The PDK used here is ASAP7 with modified .lib files: the timing, capacitance and power values were changed, while the .lef, .gds and wire RC files are unchanged. All results below are for the modified .lib, and differ from what the original PDK gives.

## config.mk

```make
export PLATFORM = asap7
export DESIGN_NAME = memory_arbiter
export DESIGN_NICKNAME = d
export VERILOG_FILES = /design/src/rtl/cpu_types_pkg.sv /design/src/rtl/memarb_timeout.sv /design/src/rtl/memory_arbiter.sv
export SDC_FILE = /design/constraint.sdc
export NUM_CORES = 1
export LEC_CHECK = 0
export BC_NLDM_LIB_FILES = /design/modified/asap7sc7p5t_AO_RVT_FF_nldm_211120.lib /design/modified/asap7sc7p5t_INVBUF_RVT_FF_nldm_220122.lib /design/modified/asap7sc7p5t_OA_RVT_FF_nldm_211120.lib /design/modified/asap7sc7p5t_SIMPLE_RVT_FF_nldm_211120.lib /design/modified/asap7sc7p5t_SEQ_RVT_FF_nldm_220123.lib
export BUFFER_PORTS_ARGS = -buffer_cell BUFx2_ASAP7_75t_R
export CORE_UTILIZATION = 33
export CORNER = BC
export CTS_CLUSTER_SIZE = 14
export DETAILED_ROUTE_END_ITERATION = 6
export HOLD_SLACK_MARGIN = 5.0
export PLACE_DENSITY = 0.83
export SLEW_MARGIN = 15
export SYNTH_ARGS = -nofsm -noshare
export SYNTH_HDL_FRONTEND = slang
export SYNTH_HIERARCHICAL = 1
export SYNTH_MINIMUM_KEEP_SIZE = 0
export SYNTH_SLANG_ARGS = --single-unit
```

## constraint.sdc

```tcl
# times in ps, capacitances in fF
create_clock -name CLK -period 170 [get_ports CLK]
set_clock_uncertainty 5 [all_clocks]
set_input_delay 17 -clock CLK [delete_from_list [all_inputs] [get_ports CLK]]
set_output_delay 17 -clock CLK [all_outputs]
set_load 10 [all_outputs]
```

## src/rtl/cpu_types_pkg.sv

```systemverilog
// Shared CPU memory-side types and default sizes for the RAM arbiter.
package cpu_types_pkg;

    localparam int unsigned MEMARB_ADDR_W      = 32;
    localparam int unsigned MEMARB_DATA_W      = 32;
    localparam int unsigned MEMARB_LAT_MAX     = 15;
    localparam int unsigned MEMARB_DSTREAK_MAX = 4;

    typedef logic [MEMARB_DATA_W-1:0] word_t;

    typedef enum logic [1:0] {
        FREE   = 2'd0,
        BUSY   = 2'd1,
        ACCESS = 2'd2,
        ERROR  = 2'd3
    } ramstate_t;

    typedef enum logic [1:0] {
        IDLE    = 2'd0,
        GRANT_D = 2'd1,
        GRANT_I = 2'd2
    } memarb_state_t;

endpackage

```

## src/rtl/memarb_timeout.sv

```systemverilog
// Grant wait counter: counts enabled cycles, saturates and flags expiry at LAT_MAX.
module memarb_timeout #(
    parameter int unsigned LAT_MAX = 15
) (
    input  logic i_clk,
    input  logic i_rst,
    input  logic i_clear,
    input  logic i_enable,
    output logic o_expired
);

    localparam int unsigned CNT_W = (LAT_MAX < 2) ? 1 : $clog2(LAT_MAX + 1);

    logic [CNT_W-1:0] r_count;

    always_ff @(posedge i_clk) begin
        if (i_rst || i_clear) begin
            r_count <= '0;
        end else if (i_enable && !o_expired) begin
            r_count <= r_count + CNT_W'(1);
        end
    end

    assign o_expired = (r_count == CNT_W'(LAT_MAX));

endmodule

```

## src/rtl/memory_arbiter.sv

```systemverilog
// Single-port RAM arbiter between instruction fetch and data access, data first.
// Define MEMARB_FAIR_EN to bound instruction starvation with a data-streak counter.
module memory_arbiter
    import cpu_types_pkg::*;
#(
    parameter int unsigned ADDR_W      = MEMARB_ADDR_W,
    parameter int unsigned DATA_W      = MEMARB_DATA_W,
    parameter int unsigned LAT_MAX     = MEMARB_LAT_MAX
`ifdef MEMARB_FAIR_EN
    ,
    parameter int unsigned DSTREAK_MAX = MEMARB_DSTREAK_MAX
`endif
) (
    input  logic              CLK,
    input  logic              RST,
    input  logic              iREN,
    input  logic [ADDR_W-1:0] iaddr,
    input  logic              dREN,
    input  logic              dWEN,
    input  logic [ADDR_W-1:0] daddr,
    input  logic [DATA_W-1:0] dstore,
    output logic              ihit,
    output logic [DATA_W-1:0] iload,
    output logic              dhit,
    output logic [DATA_W-1:0] dload,
    output logic              ramREN,
    output logic              ramWEN,
    output logic [ADDR_W-1:0] ramaddr,
    output logic [DATA_W-1:0] ramstore,
    input  logic [DATA_W-1:0] ramload,
    input  ramstate_t         ramstate,
    output logic              err
);

    memarb_state_t r_state;
    memarb_state_t w_next;
    logic          r_err;
    logic          w_err_set;
    logic          w_expired;
    logic          w_fair_i;

    memarb_timeout #(
        .LAT_MAX (LAT_MAX)
    ) u_timeout (
        .i_clk     (CLK),
        .i_rst     (RST),
        .i_clear   (r_state == IDLE),
        .i_enable  ((r_state != IDLE) && (ramstate != ACCESS)),
        .o_expired (w_expired)
    );

`ifdef MEMARB_FAIR_EN
    localparam int unsigned STREAK_W = (DSTREAK_MAX < 2) ? 1 : $clog2(DSTREAK_MAX + 1);

    logic [STREAK_W-1:0] r_streak;

    // Data grants taken while a fetch waits; forces a fetch grant once the limit is hit.
    always_ff @(posedge CLK) begin
        if (RST) begin
            r_streak <= '0;
        end else if (r_state == IDLE && w_next == GRANT_I) begin
            r_streak <= '0;
        end else if (r_state == IDLE && w_next == GRANT_D && iREN &&
                     r_streak != STREAK_W'(DSTREAK_MAX)) begin
            r_streak <= r_streak + STREAK_W'(1);
        end
    end

    assign w_fair_i = iREN && (r_streak == STREAK_W'(DSTREAK_MAX));
`else
    assign w_fair_i = 1'b0;
`endif

    always_ff @(posedge CLK) begin
        if (RST) begin
            r_state <= IDLE;
        end else begin
            r_state <= w_next;
        end
    end

    always_ff @(posedge CLK) begin
        if (RST) begin
            r_err <= 1'b0;
        end else if (w_err_set) begin
            r_err <= 1'b1;
        end
    end

    assign err = r_err;

    // Next state and Mealy RAM/hit outputs; everything held at zero while RST is high.
    always_comb begin
        w_next    = r_state;
        w_err_set = 1'b0;
        ihit      = 1'b0;
        iload     = '0;
        dhit      = 1'b0;
        dload     = '0;
        ramREN    = 1'b0;
        ramWEN    = 1'b0;
        ramaddr   = '0;
        ramstore  = '0;
        if (!RST) begin
            case (r_state)
                IDLE: begin
                    if (w_fair_i) begin
                        w_next = GRANT_I;
                    end else if (dREN || dWEN) begin
                        w_next = GRANT_D;
                    end else if (iREN) begin
                        w_next = GRANT_I;
                    end
                end
                GRANT_D: begin
                    ramaddr  = daddr;
                    ramstore = dstore;
                    ramREN   = dREN && !dWEN;
                    ramWEN   = dWEN;
                    if (dREN && dWEN) begin
                        w_err_set = 1'b1;
                    end
                    if (!(dREN || dWEN)) begin
                        w_next = IDLE;
                    end else if (ramstate == ACCESS) begin
                        dhit   = 1'b1;
                        dload  = ramload;
                        w_next = IDLE;
                    end else if (ramstate == ERROR || w_expired) begin
                        w_err_set = 1'b1;
                        w_next    = IDLE;
                    end
                end
                GRANT_I: begin
                    ramaddr = iaddr;
                    ramREN  = 1'b1;
                    if (!iREN) begin
                        w_next = IDLE;
                    end else if (ramstate == ACCESS) begin
                        ihit   = 1'b1;
                        iload  = ramload;
                        w_next = IDLE;
                    end else if (ramstate == ERROR || w_expired) begin
                        w_err_set = 1'b1;
                        w_next    = IDLE;
                    end
                end
                default: begin
                    w_next = IDLE;
                end
            endcase
        end
    end

endmodule

```

## asap7_excerpts/config.mk

```make
# Excerpt of asap7/config.mk
# The design's config.mk overrides what is set with ?=.
export DONT_USE_CELLS          = *x1p*_ASAP7* *xp*_ASAP7*
export DONT_USE_CELLS          += SDF* ICG*
export PLACE_DENSITY ?= 0.60
export MIN_ROUTING_LAYER       ?= M2
export MIN_CLK_ROUTING_LAYER   ?= M4
export MAX_ROUTING_LAYER       ?= M7
```

## asap7_excerpts/tech.lef

```lef
# Excerpt of asap7/lef/asap7_tech_1x_201209.lef
LAYER M2
  TYPE ROUTING ;
  DIRECTION HORIZONTAL ;
  WIDTH 0.018 ;
  PITCH 0.045 0.036 ;
END M2
LAYER M3
  TYPE ROUTING ;
  DIRECTION VERTICAL ;
  PITCH 0.036 ;
  WIDTH 0.018 ;
END M3
LAYER M4
  TYPE ROUTING ;
  DIRECTION HORIZONTAL ;
  PITCH 0.048 ;
  WIDTH 0.024 ;
END M4
LAYER M5
  TYPE ROUTING ;
  DIRECTION VERTICAL ;
  PITCH 0.048 ;
  WIDTH 0.024 ;
END M5
LAYER M6
  TYPE ROUTING ;
  DIRECTION HORIZONTAL ;
  PITCH 0.064 ;
  WIDTH 0.032 ;
END M6
LAYER M7
  TYPE ROUTING ;
  DIRECTION VERTICAL ;
  PITCH 0.064 ;
  WIDTH 0.032 ;
  TYPE ROUTING ;
  DIRECTION VERTICAL ;
END M7
# Excerpt of asap7/lef/asap7sc7p5t_28_R_1x_220121a.lef
SITE asap7sc7p5t
  CLASS CORE ;
  SIZE 0.054 BY 0.270 ;
END asap7sc7p5t
```

## asap7_excerpts/setRC.tcl

```tcl
# Excerpt of asap7/setRC.tcl
# kohm/um and fF/um, for estimates until the routed wires are extracted.
set_layer_rc -layer M2 -resistance 4.62311E-02 -capacitance 1.84542E-01
set_layer_rc -layer M3 -resistance 3.63251E-02 -capacitance 1.53955E-01
set_layer_rc -layer M4 -resistance 2.03083E-02 -capacitance 1.89434E-01
set_layer_rc -layer M5 -resistance 1.93005E-02 -capacitance 1.71593E-01
set_layer_rc -layer M6 -resistance 1.18619E-02 -capacitance 1.76146E-01
set_layer_rc -layer M7 -resistance 1.25311E-02 -capacitance 1.47030E-01
set_wire_rc -signal -resistance 3.23151E-02 -capacitance 1.73323E-01
set_wire_rc -clock -resistance 5.13971E-02 -capacitance 1.44549E-01
```

## asap7_excerpts/modified/cells.lib

```liberty
/* Modified .lib (not the original ASAP7 values) */
/* Excerpt of the modified library that the flow read. It holds, for a selection of cell families,
   the type with the most instances after synthesis (run 1). Some cells of the worst setup path
   after layout (run 1) are included. Some of that path's arcs have their delay table, with only the
   index points near the path's slews and loads. Of an arc's conditions, only those that set its
   delay on the path are kept. Further tables are examples, with their first few index points only.
   All files have the units and conditions of the first. Everything else is left out. */
/* /design/modified/asap7sc7p5t_AO_RVT_FF_nldm_211120.lib (modified) */
library (asap7sc7p5t_AO_RVT_FF_nldm_211120) {
  delay_model : table_lookup;
  capacitive_load_unit (1,ff);
  leakage_power_unit : "1pW";
  time_unit : "1ps";
  voltage_unit : "1V";
  nom_voltage : 0.77;
  lu_table_template (delay_template_7x7_x1) {
    variable_1 : input_net_transition;
    variable_2 : total_output_net_capacitance;
  }
  power_lut_template (power_template_7x7_x1) {
    variable_1 : input_transition_time;
    variable_2 : total_output_net_capacitance;
  }
  cell (AO22x1_ASAP7_75t_R) {
    area : 0.13122;
    leakage_power () {
      value : 73.3152;
    }
    pin (Y) {
      direction : output;
      function : "(A1 * A2) + (B1 * B2)";
      timing () {
        related_pin : "A1";
        timing_sense : positive_unate;
        timing_type : combinational;
        cell_rise (delay_template_7x7_x1) {
          index_1 ("5, 10");
          index_2 ("0.72, 1.44, 2.88");
          values ( \
            "16.5779, 19.2289, 23.8032", \
            "17.6051, 20.2526, 24.8268" \
          );
        }
      }
      internal_power () {
        related_pin : "B2";
        when : "(!A1 * !A2 * B1)";
        rise_power (power_template_7x7_x1) {
          index_1 ("5, 10, 20");
          index_2 ("0.72, 1.44");
          values ( \
            "0.223866, 0.23302", \
            "0.216271, 0.224891", \
            "0.209542, 0.215306" \
          );
        }
      }
    }
    pin (A1) {
      direction : input;
      capacitance : 0.531355;
    }
    pin (A2) {
      direction : input;
      capacitance : 0.577399;
    }
    pin (B1) {
      direction : input;
      capacitance : 0.562542;
    }
    pin (B2) {
      direction : input;
      capacitance : 0.596645;
    }
  }
}
/* /design/modified/asap7sc7p5t_INVBUF_RVT_FF_nldm_220122.lib (modified) */
library (asap7sc7p5t_INVBUF_RVT_FF_nldm_211120) {
  lu_table_template (delay_template_7x7_x1) {
    variable_1 : input_net_transition;
    variable_2 : total_output_net_capacitance;
  }
  cell (BUFx6f_ASAP7_75t_R) {
    area : 0.1458;
    leakage_power () {
      value : 185.26;
    }
    pin (Y) {
      direction : output;
      function : "A";
      timing () {
        related_pin : "A";
        timing_sense : positive_unate;
        timing_type : combinational;
        cell_fall (delay_template_7x7_x1) {
          index_1 ("5, 10, 20, 40");
          index_2 ("5.76, 11.52, 23.04");
          values ( \
            "8.50752, 10.2616, 13.3732", \
            "9.58982, 11.3568, 14.4621", \
            "11.5742, 13.3088, 16.4124", \
            "14.4576, 16.2726, 19.4432" \
          );
        }
      }
    }
    pin (A) {
      direction : input;
      capacitance : 1.67978;
    }
  }
  cell (INVx1_ASAP7_75t_R) {
    area : 0.04374;
    leakage_power () {
      value : 34.247;
    }
    pin (Y) {
      direction : output;
      function : "!A";
      timing () {
        related_pin : "A";
        timing_sense : negative_unate;
        timing_type : combinational;
        cell_rise (delay_template_7x7_x1) {
          index_1 ("5, 10, 20");
          index_2 ("0.72, 1.44, 2.88");
          values ( \
            "3.91253, 5.40021, 8.31334", \
            "5.02593, 6.66703, 9.56703", \
            "6.60162, 8.7815, 12.2165" \
          );
        }
      }
    }
    pin (A) {
      direction : input;
      capacitance : 0.909342;
    }
  }
}
/* /design/modified/asap7sc7p5t_OA_RVT_FF_nldm_211120.lib (modified) */
library (asap7sc7p5t_OA_RVT_FF_nldm_211120) {
  lu_table_template (delay_template_7x7_x1) {
    variable_1 : input_net_transition;
    variable_2 : total_output_net_capacitance;
  }
  cell (OA211x2_ASAP7_75t_R) {
    area : 0.11664;
    leakage_power () {
      value : 67.0207;
    }
    pin (Y) {
      direction : output;
      function : "(A1 * B * C) + (A2 * B * C)";
      timing () {
        related_pin : "C";
        timing_sense : positive_unate;
        timing_type : combinational;
        when : "(A1 * A2 * B)";
        cell_fall (delay_template_7x7_x1) {
          index_1 ("10, 20");
          index_2 ("1.44, 2.88");
          values ( \
            "28.0972, 30.9565", \
            "31.3123, 34.1764" \
          );
        }
      }
    }
    pin (A1) {
      direction : input;
      capacitance : 0.633164;
    }
    pin (A2) {
      direction : input;
      capacitance : 0.66739;
    }
    pin (B) {
      direction : input;
      capacitance : 0.51131;
    }
    pin (C) {
      direction : input;
      capacitance : 0.523295;
    }
  }
}
/* /design/modified/asap7sc7p5t_SIMPLE_RVT_FF_nldm_211120.lib (modified) */
library (asap7sc7p5t_SIMPLE_RVT_FF_nldm_250407) {
  lu_table_template (delay_template_7x7) {
    variable_1 : input_net_transition;
    variable_2 : total_output_net_capacitance;
  }
  power_lut_template (power_template_7x7) {
    variable_1 : input_transition_time;
    variable_2 : total_output_net_capacitance;
  }
  cell (AND2x4_ASAP7_75t_R) {
    area : 0.1458;
    cell_leakage_power : 113.325;
    leakage_power () {
      value : 113.325;
    }
    pin (Y) {
      direction : output;
      function : "(A * B)";
      timing () {
        related_pin : "A";
        timing_sense : positive_unate;
        timing_type : combinational;
        cell_fall (delay_template_7x7) {
          index_1 ("10, 20");
          index_2 ("2.88, 5.76, 11.52");
          values ( \
            "14.5331, 16.5638, 20.0391", \
            "17.5391, 19.5682, 23.047" \
          );
        }
      }
      internal_power () {
        related_pin : "B";
        rise_power (power_template_7x7) {
          index_1 ("5, 10, 20");
          index_2 ("2.88, 5.76");
          values ( \
            "1.09817, 1.13522", \
            "1.08195, 1.1174", \
            "1.06313, 1.08759" \
          );
        }
      }
    }
    pin (A) {
      direction : input;
      capacitance : 1.09444;
    }
    pin (B) {
      direction : input;
      capacitance : 1.05468;
    }
  }
  cell (AND3x4_ASAP7_75t_R) {
    area : 0.20412;
    pin (Y) {
      direction : output;
      function : "(A * B * C)";
      timing () {
        related_pin : "C";
        timing_sense : positive_unate;
        timing_type : combinational;
        cell_fall (delay_template_7x7) {
          index_1 ("10, 20");
          index_2 ("2.88, 5.76, 11.52");
          values ( \
            "19.8059, 22.1128, 25.9103", \
            "22.9353, 25.2447, 29.0335" \
          );
        }
      }
    }
    pin (A) {
      direction : input;
      capacitance : 1.0527;
    }
    pin (B) {
      direction : input;
      capacitance : 1.00949;
    }
    pin (C) {
      direction : input;
      capacitance : 1.0439;
    }
  }
  cell (NAND2x1_ASAP7_75t_R) {
    area : 0.08748;
    cell_leakage_power : 55.4973;
    leakage_power () {
      value : 55.4973;
    }
    pin (Y) {
      direction : output;
      function : "(!A) + (!B)";
      timing () {
        related_pin : "A";
        timing_sense : negative_unate;
        timing_type : combinational;
        cell_rise (delay_template_7x7) {
          index_1 ("5, 10");
          index_2 ("0.72, 1.44");
          values ( \
            "7.44474, 9.36691", \
            "9.01822, 10.9519" \
          );
        }
      }
    }
    pin (A) {
      direction : input;
      capacitance : 1.04661;
    }
    pin (B) {
      direction : input;
      capacitance : 1.04813;
    }
  }
  cell (NOR2x1_ASAP7_75t_R) {
    area : 0.08748;
    cell_leakage_power : 30.2761;
    leakage_power () {
      value : 30.2761;
    }
    pin (Y) {
      direction : output;
      function : "(!A * !B)";
      timing () {
        related_pin : "A";
        timing_sense : negative_unate;
        timing_type : combinational;
        cell_rise (delay_template_7x7) {
          index_1 ("5, 10, 20");
          index_2 ("0.72, 1.44");
          values ( \
            "3.91273, 5.00209", \
            "4.61554, 5.73967", \
            "5.52098, 6.86126" \
          );
        }
      }
    }
    pin (A) {
      direction : input;
      capacitance : 1.03497;
    }
    pin (B) {
      direction : input;
      capacitance : 1.04898;
    }
  }
  cell (OR5x1_ASAP7_75t_R) {
    area : 0.11664;
    cell_leakage_power : 44.7713;
    leakage_power () {
      value : 44.7713;
    }
    pin (Y) {
      direction : output;
      function : "(A) + (B) + (C) + (D) + (E)";
      timing () {
        related_pin : "A";
        timing_sense : positive_unate;
        timing_type : combinational;
        cell_rise (delay_template_7x7) {
          index_1 ("5, 10, 20");
          index_2 ("0.72, 1.44");
          values ( \
            "7.87955, 9.28736", \
            "8.87802, 10.2856", \
            "10.5297, 11.9524" \
          );
        }
      }
    }
    pin (A) {
      direction : input;
      capacitance : 0.680808;
    }
    pin (B) {
      direction : input;
      capacitance : 0.626974;
    }
    pin (C) {
      direction : input;
      capacitance : 0.624569;
    }
    pin (D) {
      direction : input;
      capacitance : 0.625056;
    }
    pin (E) {
      direction : input;
      capacitance : 0.673979;
    }
  }
}
/* /design/modified/asap7sc7p5t_SEQ_RVT_FF_nldm_220123.lib (modified) */
library (asap7sc7p5t_SEQ_RVT_FF_nldm_220123) {
  lu_table_template (delay_template_7x7) {
    variable_1 : input_net_transition;
    variable_2 : total_output_net_capacitance;
  }
  power_lut_template (passive_power_template_7x1) {
    variable_1 : input_transition_time;
  }
  cell (DFFHQNx1_ASAP7_75t_R) {
    area : 0.2916;
    leakage_power () {
      value : 90.4188;
    }
    pin (QN) {
      direction : output;
      function : "IQN";
    }
    pin (CLK) {
      direction : input;
      capacitance : 0.589871;
      internal_power () {
        when : "(!D * !QN)";
        fall_power (passive_power_template_7x1) {
          index_1 ("5, 10");
          values ( \
            "0.890524, 0.883336" \
          );
        }
      }
    }
    pin (D) {
      direction : input;
      capacitance : 0.702125;
    }
    ff (IQN,IQNN) {
      clocked_on : "CLK";
      next_state : "!D";
    }
  }
  cell (DFFHQNx2_ASAP7_75t_R) {
    area : 0.30618;
    pin (QN) {
      direction : output;
      function : "IQN";
      timing () {
        related_pin : "CLK";
        timing_sense : non_unate;
        timing_type : rising_edge;
        cell_fall (delay_template_7x7) {
          index_1 ("5, 10");
          index_2 ("1.44, 2.88, 5.76");
          values ( \
            "28.734, 31.676, 36.3718", \
            "29.8467, 32.7869, 37.4841" \
          );
        }
      }
    }
    pin (CLK) {
      direction : input;
      capacitance : 0.589814;
    }
    pin (D) {
      direction : input;
      capacitance : 0.702355;
    }
    ff (IQN,IQNN) {
      clocked_on : "CLK";
      next_state : "!D";
    }
  }
}
```

# results with the modified .lib
# == Use of the excerpt's cells after synthesis (run 1) ==
# synth_cell_usage
cell,count,total_area_um2
AND2x4,58,8.456
AO22x1,32,4.199
INVx1,9,0.394
BUFx6f,8,1.166
DFFHQNx1,7,2.041
NOR2x1,6,0.525
OA211x2,4,0.467
NAND2x1,2,0.175
AND3x4,1,0.204
OR5x1,1,0.117
other types (13),71,6.284
all cells,199,24.028

# == Slew, load and delay along the final worst setup path (run 1) ==
# Loads are pin plus wire capacitance. Wire resistance can move a delay away from a plain table lookup.
# layout_path_start
kind,register -> output
launch_clk_at_ps,18.1
# layout_arcs
cell,pins,edges,input_wire_delay_ps,in_slew_ps,fanout,output_load_fF,arc_delay_ps
DFFHQNx2,CLK->QN,rise->fall,0.0,8.0,4,3.98,34.0
OA211x2,C->Y,fall->fall,0.2,17.7,2,1.98,31.6
AND3x4,C->Y,fall->fall,0.1,12.4,3,4.97,22.1
BUFx6f,A->Y,fall->fall,0.4,10.8,14,16.44,11.2
AND2x4,A->Y,fall->fall,3.3,16.0,1,1.99,15.6
BUFx6f,A->Y,fall->fall,0.3,5.7,1,10.26,9.4
# layout_capture
arrival_ps,147.4
required_ps,148.0
slack_ps,0.6

# results with the modified .lib
==> results of run 1 <==
sequential cells by signal (all words and copies together), names as in the netlist:
signal	count
u_timeout/r_count	4
r_state	2
err	1
final cells by class:
cell class / instances / share of cell area, %
repair buffers: 280 / 48.37
well taps: 62 / 3.746
inverters: 11 / 1.057
flip-flops and latches: 7 / 4.260
multi-input cells: 165 / 41.96
clock buffers: 4 / 0.6042
routing by layer:
layer	wire length [µm]	track usage, %	part of all wire [%]
M5	152	7.954	13
M2	321	20.41	28
M4	158	5.805	14
M7	0	0	0
M6	0	0	0
M3	504	21.61	44
where the power goes:
part | switching, mW | internal (mW)
clock | 0.0277 | 0.0361
combinational | 0.171 | 0.142
sequential | 0.00212 | 0.0798
worst paths after layout:
path                                           start                   end  slack [ps]  depth (start not counted)
worst max-delay path                      r_state[1]             dload[12]         0.6                          5
worst min-delay path                             RST  u_timeout/r_count[2]          12                          3
worst min register to register                   err                   err          34                          2
worst max register to register  u_timeout/r_count[0]                   err          38                          6
synth_stat cells (all sizes together):
master  count
AND2      100
OR4         1
INV        11
AO22       32
AND3        7
AO32        1
OA211       4
NOR2        6
NAND2       2
BUF        16
OA22        1
OAI21       2
AO21        2
AND4        2
OR2         1
OA21        3
DFFHQN      7
OR5         1
critical path: cells and delay by family (launching register included):
| family | cells | cell delay, ps |
|---|---|---|
| AND/OR/NAND/NOR | 2 | 38 |
| buffers and inverters | 2 | 21 |
| flip-flops | 1 | 34 |
| AO/OA/AOI/OAI | 1 | 32 |
repair_timing:
action	4_1_cts	5_1_grt
resized for setup	60	80
setup buffers	1	1
setup endpoints to repair	64	84
hold buffers	0	0
pin swaps	1	26
gates cloned	0	0
cells by family (layout without fill, tap and decap cells):
family	count (synthesis)	in the layout	synth area share, %
AO/OA/AOI/OAI	45	45	23.48
buffers and inverters	27	295	9.405
flip-flops	7	7	8.495
AND/OR/NAND/NOR	120	120	58.62
==> metrics.yaml, run 1 <==
status: "complete, no violations"
hold_violations: 0
cts_buffer_depth: 2
hp-class: "input pin to flip-flop"
drive_gt1_share_pct: 88.22
finalSetupViolCount: 0
grt_start_max_net_pins: 37
grt_pass1_wl_um: 1598
power.static_leakage_nw: 27.81
floorplan.initialDensity_pct: 33.86
synth_area_leaders: "AND2x4 (35%), AO22x1 (17%), AND2x2 (15%)"
fin_area_um2: 48.26
cts.clk_slew.worst_paths_ps: 8
cts-root-buf: "BUFx2"
dp.cells: 523
route.detailed.drc: 0
fin_cells: 529
drt_iter0_drc: 62
ioPinCount: 268
synth_top_area_cell: "AND2x4"
multi_input_area_um2: 20.25
nNetsFinal: 603
ir_drop_uv: 2372
die_w_um: 10.53
dp_hpwl_um: 985.2
final_max_slew_viol_count: 0
die_area_um2: 110.9
whs_ps: 12.16
crit_chain: "OA211x2, AND3x4, BUFx6f, AND2x4, BUFx6f"
crit_path_max_incr_delay_ps: 34
fin_ws_ps: 0.5625
nFillCells: 361
crit_required_ps: 148
synth_top_area_share_pct: 35.19
ys_ff_latch: 7
most-common-layout-cells: "BUFx2 (202), AND2x4 (60), AND2x2 (40), BUFx3 (40), BUFx4f (29)"
grt-ovfl-total: 0
path_max_fanout: 14
worst_slew_pin_slew_ps: 38.17
syn-instance-count: 199
antenna_left: 0
crit_type: "flip-flop to output pin"
cp.arrival_ps: 147
track_usage_pct: 11.32
ys_seq_area_share_pct: 8.495
endpoint_kind: "output pin"
ys_types: 23
layout_commonest_cell: "BUFx2"
tns_ps: 0
htreeDepth: 1
max_slew_margin_pct: 88.07
drt_pass1_iterations: 3
slowest_stage: "DFFHQNx2"
tritoncts: "done"
rsz0062_at_grt: "yes"
n_antenna_cell: 0
grt_pass1_vias: 3067
synth_nets: 334
clkLatencyLatePin_ps: 18
viasPerCell: 5.970
period_needed_ps: 169.4
worstSetupStartpointType: "flip-flop"
port_buffers: 267
p_total_mw: 0.4591
dp_slack_ps: 7.920
avgSynthCellArea_um2: 0.1207
drt-total-wl_um: 1138
dieHeight_um: 10.53
p_per_area_nw_per_um2: 9513
syn_area_um2: 24.03
core_um2: 70.96
syn_to_final_growth_pct: 100.8
worst_path_most_repeated_cell: "BUFx6f"
cts_buffers: 3
regArea_um2: 2.056
yosys_warnings: 33
drv_cap: 0
routed-via-count: 3158
fmax_mhz: 5902
postLayoutCoreUtil_pct: 68.01
clock_sinks: 7
num_rows: 31
timing.final.crit_share_pct: 99.67
dpl-instance-area_um2: 44.63
place_congestion: 0.5783
wire_per_inst_um: 2.151
(Power assumes the default switching activity.)
==> run 2, diff against run 1 <==
CELL_PAD_IN_SITES_DETAIL_PLACEMENT = 0   (was not set)
CELL_PAD_IN_SITES_GLOBAL_PLACEMENT = 1   (was not set)
CORE_UTILIZATION = 21   (was 33)
PLACE_DENSITY = not set   (was 0.83)
PLACE_DENSITY_LB_ADDON = 0.1   (was not set)
# results with the modified .lib
==> run 2 against run 1 <==
Power is 19% higher. Worst hold slack worse by 4.1 ps. Highest routed layer unchanged. Largest power group unchanged. Largest cell class unchanged. Register-to-register slack is essentially flat. The run now ends with setup timing unresolved. Clock power increased by 33%.
==> metrics.yaml, run 2 (synthesized netlist as in run 1, its figures left out) <==
cts_buffer_depth: 2  # unchanged
antenna_left: 0  # unchanged
layout_commonest_cell: "BUFx2"  # unchanged
fin_ws_ps: -2.791  # was 0.5625 ps
worstHoldStart: "RST"  # unchanged
nFillCells: 590  # was 361
hold_depth: 3  # unchanged
cts.clk_slew.worst_paths_ps: 6  # was 8 ps
slowest_stage: "DFFHQNx2"  # unchanged
timing.final.crit_share_pct: 101.6  # was 99.67%
grt-ovfl-total: 0  # unchanged
violations: "setup timing"
holdBufCountCts: 0  # unchanged
p_per_area_nw_per_um2: 9464  # was 9513 nW/µm²
die_w_um: 12.70  # was 10.53 µm
dp_hpwl_um: 988.4  # was 985.2 µm
period_needed_ps: 172.8  # was 169.4 ps
dieHeight_um: 12.70  # was 10.53 µm
grt_pass1_vias: 3041  # was 3067
place_congestion: 0.5552  # was 0.5783
num_rows: 39  # was 31
ir_drop_uv: 4042  # was 2372 µV
fmax_mhz: 5787  # was 5902 MHz
n_antenna_cell: 0  # unchanged
tritoncts: "done"  # unchanged
cts_buffers: 3  # unchanged
endpoint_kind: "output pin"  # unchanged
grt_start_max_net_pins: 66  # was 37
crit_required_ps: 148  # about the same
drive_gt1_share_pct: 92.87  # was 88.22%
crit_buf_inv: 4  # was 2
most-common-layout-cells: "BUFx2 (140), BUFx6f (98), AND2x4 (77), AO22x2 (32), BUFx4f (32)"  # was BUFx2 (202), AND2x4 (60), AND2x2 (40), BUFx3 (40), BUFx4f (29)
die_area_um2: 161.2  # was 110.9 µm²
power.static_leakage_nw: 38.25  # was 27.81 nW
dp_slack_ps: 11.49  # was 7.920 ps
crit_chain: "BUFx3, INVx2, AND3x4, AND3x4, BUFx6f, AND2x2, BUFx6f"  # was OA211x2, AND3x4, BUFx6f, AND2x4, BUFx6f
drt_iter0_drc: 13  # was 62
drv_cap: 0  # unchanged
htreeDepth: 1  # unchanged
r2r-start: "u_timeout/r_count[0]"  # unchanged
viasPerCell: 5.694  # was 5.970
crit_family: "simple AND/OR/NAND/NOR gates"  # unchanged
cp.arrival_ps: 151  # was 147 ps
hold_violations: 0  # unchanged
reg2reg_slack_ps: 37  # was 38 ps
core_um2: 112.0  # was 70.96 µm²
final_max_slew_viol_count: 0  # unchanged
max_slew_margin_pct: 88.81  # was 88.07%
drt_pass1_iterations: 3  # unchanged
syn_to_final_growth_pct: 140.5  # was 100.8%
wire_per_inst_um: 2.144  # was 2.151 µm
dp.cells: 538  # was 523
largest_register_ffs: 4  # unchanged
track_usage_pct: 7.934  # was 11.32%
ioPinCount: 268  # unchanged
crit_type: "flip-flop to output pin"  # unchanged
floorplan.initialDensity_pct: 21.45  # was 33.86%
route.detailed.drc: 0  # unchanged
min_to: "u_timeout/r_count[2]"  # unchanged
largest_register: "u_timeout/r_count"  # unchanged
rsz0062_at_grt: "yes"  # unchanged
tns_ps: -57.65  # was 0 ps
status: "complete, but fails checks"  # was complete, no violations
grt_pass1_wl_um: 1644  # was 1598 µm
routed-via-count: 3160  # was 3158
drt-total-wl_um: 1190  # was 1138 µm
worstRegToRegCells: 6  # unchanged
r2r_end: "err"  # unchanged
finalSetupViolCount: 45  # was 0
path_max_fanout: 10  # was 14
clock_sinks: 7  # unchanged
crit_path_max_incr_delay_ps: 31  # was 34 ps
cts-root-buf: "BUFx4"  # was BUFx2
nNetsFinal: 613  # was 603
port_buffers: 267  # unchanged
fin_cells: 555  # was 529
clkLatencyLatePin_ps: 22  # was 18 ps
p_total_mw: 0.5469  # was 0.4591 mW
hp-class: "input pin to flip-flop"  # unchanged
worst_slew_pin_slew_ps: 35.82  # was 38.17 ps
worstSetupStartpointType: "flip-flop"  # unchanged
==> run 2: cell count changes in the layout (fill, tap and decap cells not counted), moves of 3 or more <==
| cell | change |
|---|---|
| AND2x4 | +17 |
| AO22x2 | +19 |
| AND2x2 | -17 |
| BUFx3 | -24 |
| BUFx2 | -62 |
| BUFx4f | +3 |
| AO22x1 | -19 |
| BUFx6f | +88 |
==> run 2: area by class of cell <==
class,instances,area [µm²],area share [%]
timing repair buffer,289,30.81,53.32
multi-input combinational,166,21.75,37.65
clock buffer,4,0.3791,0.6561
inverter,11,0.5103,0.8832
tap,78,2.274,3.936
sequential,7,2.056,3.558
==> run 2: metrics by stage <==
stage          util [%]  hold slack, ps  area, µm²
2_1_floorplan         -           19.93      24.03
3_3_place_gp      40.65           31.33      45.53
3_5_place_dp      40.65           31.15      45.53
4_1_cts           44.93           8.057      50.33
5_1_grt           51.58           9.375      57.78
6_report          51.58           8.035      57.78
==> run 2: report_power, final <==
| part | switching (mW) | internal [mW] |
|---|---|---|
| Sequential | 0.00202 | 0.0801 |
| Combinational | 0.186 | 0.194 |
| Clock | 0.0275 | 0.0572 |
==> run 2: worst register-to-register path, stage by stage (launching register included) <==
cell and delay [ps]:
DFFHQNx1 37, OR4x1 23, INVx1 6, OR2x2 9, OA21x2 15, OA22x2 16
OA21x2 15
==> run 2: layer usage <==
metal / up-vias / wire (µm) / global-route usage, %
M1: 1227 / - / -
M2: 1460 / 365 / 14.28
M3: 295 / 539 / 15.68
M4: 178 / 133 / 3.394
M5: 0 / 151 / 5.724
M6: 0 / 0 / 0
M7: - / 0 / 0
==> run 2: worst max-delay path by stage <==
| stage | startpoint | endpoint | slack [ps] | depth (start not counted) |
|---|---|---|---|---|
| floorplan | r_state[0] | ramaddr[10] | 18 | 5 |
| global placement | r_state[1] | dload[16] | 13 | 5 |
| detailed placement | r_state[1] | dload[31] | 11 | 5 |
| CTS | r_state[0] | dload[13] | -3 | 6 |
| global route | r_state[0] | dload[13] | -6 | 6 |
| finish | r_state[1] | iload[1] | -3 | 7 |
==> run 2: timing repair <==
action | in CTS | in global routing
setup endpoints to repair | 91 | 122
cloned | 5 | 3
resized for setup | 174 | 221
pin swaps | 1 | 47
setup buffers | 2 | 3
==> run 3, diff against run 2 <==
CORE_UTILIZATION = 19   (was 21)
SYNTH_HIERARCHICAL = not set   (was 1)
SYNTH_MINIMUM_KEEP_SIZE = not set   (was 0)
# results with the modified .lib
==> run 3 against run 2 <==
Maximum frequency decreased by 1.1%. Register-to-register slack worse by 12 ps. Count of clock-buffer cells in the layout is 1 lower. Synthesized cell count increased by 2.5%. The flow still finishes with violations (setup timing). Critical endpoint is now ramaddr[3]. Combinational power decreased by 13%. First-iteration DRC count grew to 5.2 times the previous value. Sequential share of layout area grew 0.42 points. Worst hold slack improved by 0.15 ps. Area after synthesis fell by 8.0%.
==> metrics.yaml, run 3 <==
synth_nets: 339  # was 334
synthFlopType: "DFFHQNx1"  # unchanged
layout_commonest_cell: "BUFx2"  # unchanged
timing.final.crit_share_pct: 102.7  # was 101.6%
internal_power_mw: 0.2838  # was 0.3310 mW
crit_required_ps: 148  # about the same
ioPinCount: 268  # unchanged
yosys_warnings: 1  # was 33
fin_ws_ps: -4.645  # was -2.791 ps
floorplan.initialDensity_pct: 19.53  # was 21.45%
grt_pass1_wl_um: 1687  # was 1644 µm
min_to: "r_state[1]"  # was u_timeout/r_count[2]
ys_types: 26  # was 23
worstRegToRegCells: 5  # was 6
crit_type: "flip-flop to output pin"  # unchanged
cp.arrival_ps: 153  # was 151 ps
drv_cap: 0  # unchanged
syn_area_um2: 22.10  # was 24.03 µm²
dp_hpwl_um: 971.7  # was 988.4 µm
dp_slack_ps: 8.389  # was 11.49 ps
avgSynthCellArea_um2: 0.1083  # was 0.1207 µm²
syn-instance-count: 204  # was 199
synthTopCellsByCount: "AND2x2 (68), AO32x1 (33), AND2x4 (30), BUFx2 (16), INVx1 (8)"  # was AND2x4 (58), AND2x2 (42), AO22x1 (32), INVx1 (9)
port_buffers: 267  # unchanged
most-common-layout-cells: "BUFx2 (174), BUFx6f (71), AND2x4 (49), AND2x2 (49), BUFx3 (38)"  # was BUFx2 (140), BUFx6f (98), AND2x4 (77), AO22x2 (32), BUFx4f (32)
routed-via-count: 3202  # was 3160
path_max_fanout: 65  # was 10
cts_buffer_depth: 2  # unchanged
htreeDepth: 1  # unchanged
synth.most_common_cell: "AND2x2"  # was AND2x4
grt_pass1_vias: 3199  # was 3041
n_antenna_cell: 0  # unchanged
status: "complete, but fails checks"  # unchanged
tritoncts: "done"  # unchanged
power_frac_clock_pct: 16.8  # was 15.5%
dpl-instance-area_um2: 43.11  # was 45.53 µm²
grt_start_max_net_pins: 66  # unchanged
rsz0062_at_grt: "yes"  # unchanged
drt-total-wl_um: 1180  # was 1190 µm
seqPwrFrac_pct: 16.5  # was 15.0%
die_w_um: 12.79  # was 12.70 µm
largest_register: "u_timeout.r_count"  # was u_timeout/r_count
viasPerCell: 5.790  # was 5.694
r2r-start: "r_state[0]"  # was u_timeout/r_count[0]
cts.clk_slew.worst_paths_ps: 7  # was 6 ps
ys_seq_area_share_pct: 9.235  # was 8.495%
largest_register_ffs: 4  # unchanged
fin_area_um2: 51.32  # was 57.78 µm²
postSynth.asyncResetShare_pct: 0  # unchanged
syn_to_final_growth_pct: 132.2  # was 140.5%
final_max_slew_viol_count: 0  # unchanged
nFillCells: 576  # was 590
period_needed_ps: 174.6  # was 172.8 ps
synth_top_area_share_pct: 26.91  # was 35.19%
wire_per_inst_um: 2.134  # was 2.144 µm
finalSetupViolCount: 45  # unchanged
ir_drop_uv: 3955  # was 4042 µV
ys_ff_latch: 7  # unchanged
synth_top_area_cell: "AND2x2"  # was AND2x4
worst_slew_pin_slew_ps: 62.73  # was 35.82 ps
reg2reg_slack_ps: 25  # was 37 ps
hold_depth: 3  # unchanged
fmax_mhz: 5726  # was 5787 MHz
hold_violations: 0  # unchanged
nNetsFinal: 611  # was 613
drt_iter0_drc: 67  # was 13
clkLatencyLatePin_ps: 23  # was 22 ps
violations: "setup timing"  # unchanged
core_um2: 113.2  # was 112.0 µm²
clock_sinks: 7  # unchanged
worstSetupStartpointType: "flip-flop"  # unchanged
route.detailed.drc: 0  # unchanged
grt-ovfl-total: 0  # unchanged
drive_gt1_share_pct: 84.63  # was 92.87%
track_usage_pct: 8.000  # was 7.934%
dp.cells: 538  # unchanged
cts-root-buf: "BUFx4"  # unchanged
synth_area_leaders: "AND2x2 (27%), AND2x4 (20%), AO32x1 (17%)"  # was AND2x4 (35%), AO22x1 (17%), AND2x2 (15%)
p_sw_mw: 0.2132  # was 0.2158 mW
r2r_end: "u_timeout.r_count[0]"  # was err
fin_cells: 553  # was 555
max_slew_margin_pct: 80.40  # was 88.81%
antenna_left: 0  # unchanged
place_congestion: 0.5847  # was 0.5552
num_rows: 39  # unchanged
comb_power_share_pct: 66.7  # was 69.5%
switching_share_pct: 42.90  # was 39.46%
p_per_area_nw_per_um2: 9685  # was 9464 nW/µm²
hp-class: "input pin to flip-flop"  # unchanged
die_area_um2: 163.5  # was 161.2 µm²
dieHeight_um: 12.79  # was 12.70 µm
worstHoldStart: "iREN"  # was RST
power.static_leakage_nw: 31.60  # was 38.25 nW
cts_buffers: 3  # unchanged
drt_pass1_iterations: 3  # unchanged
endpoint_kind: "output pin"  # unchanged
==> run 3: timing repair <==
| item | 4_1_cts | 5_1_grt |
|---|---|---|
| endpoints found under the setup margin | 97 | 121 |
| gates cloned | 4 | 1 |
| endpoints found under the hold margin | 2 | 0 |
| hold buffers | 3 | 0 |
| pin swaps | 16 | 38 |
| setup buffers | 3 | 0 |
| resized for setup | 123 | 143 |
==> run 3: worst max-delay path by stage <==
| stage | startpoint | to | slack, ps | cells after the start |
|---|---|---|---|---|
| global route | r_state[0] | dload[31] | -7 | 7 |
| CTS | r_state[0] | dload[27] | -1 | 7 |
| floorplan | r_state[0] | ramaddr[14] | 3 | 5 |
| global placement | r_state[0] | dload[29] | 9 | 6 |
| detailed placement | r_state[0] | dload[21] | 8 | 6 |
| finish | r_state[0] | ramaddr[3] | -5 | 5 |
==> run 3: critical path, stage by stage (launching register included) <==
cell	delay, ps
DFFHQNx1	33
INVx3	5
AND3x4	17
BUFx16f	11
AO32x1	35
BUFx3	13
==> run 3: metrics by stage <==
stage          hold slack [ps]  power (mW)  TNS [ps]  utilization (%)
5_1_grt                  8.583      0.5103    -401.6            45.36
6_report                 8.187      0.4970    -60.87            45.36
3_5_place_dp             21.82      0.3894         0            38.10
3_3_place_gp             20.94      0.3892         0            38.10
2_1_floorplan            9.524      0.2635         0                -
4_1_cts                  8.027      0.4870    -7.413            41.43
==> run 3: cell type report <==
type                       count  area (µm²)  area share (%)
clock buffer                   3      0.3062          0.5966
timing repair buffer         287       27.03           52.67
sequential                     7       2.041           3.977
multi-input combinational    167       19.11           37.24
inverter                      10      0.4957          0.9659
tap                           78       2.274           4.432
clock inverter                 1     0.05832          0.1136
==> run 3: kinds of logic (layout without fill, tap and decap cells) <==
family	Yosys count	in the layout	synth area share, %
AOI/OAI and AO/OA	44	44	22.69
buffers and inverters	30	301	9.828
DFF	7	7	9.235
and+or+nand+nor	123	123	58.25
==> run 3: layer usage <==
metal	part of all wire (%)	vias up	global-route usage, %	wire (µm)
M7	0	-	0	0
M6	0	0	0	0
M5	12	0	5.944	144
M4	16	135	5.732	184
M3	40	335	13.47	477
M2	32	1474	14.96	373
M1	-	1258	-	-
==> run 3: power by group through the flow <==
stage	logic, mW	clock network [mW]	registers [mW]
floorplan	0.179	0	0.0848
global placement	0.306	0	0.0835
detailed placement	0.306	0	0.0835
CTS	0.321	0.0844	0.0820
global route	0.340	0.0877	0.0821
finish	0.331	0.0837	0.0820
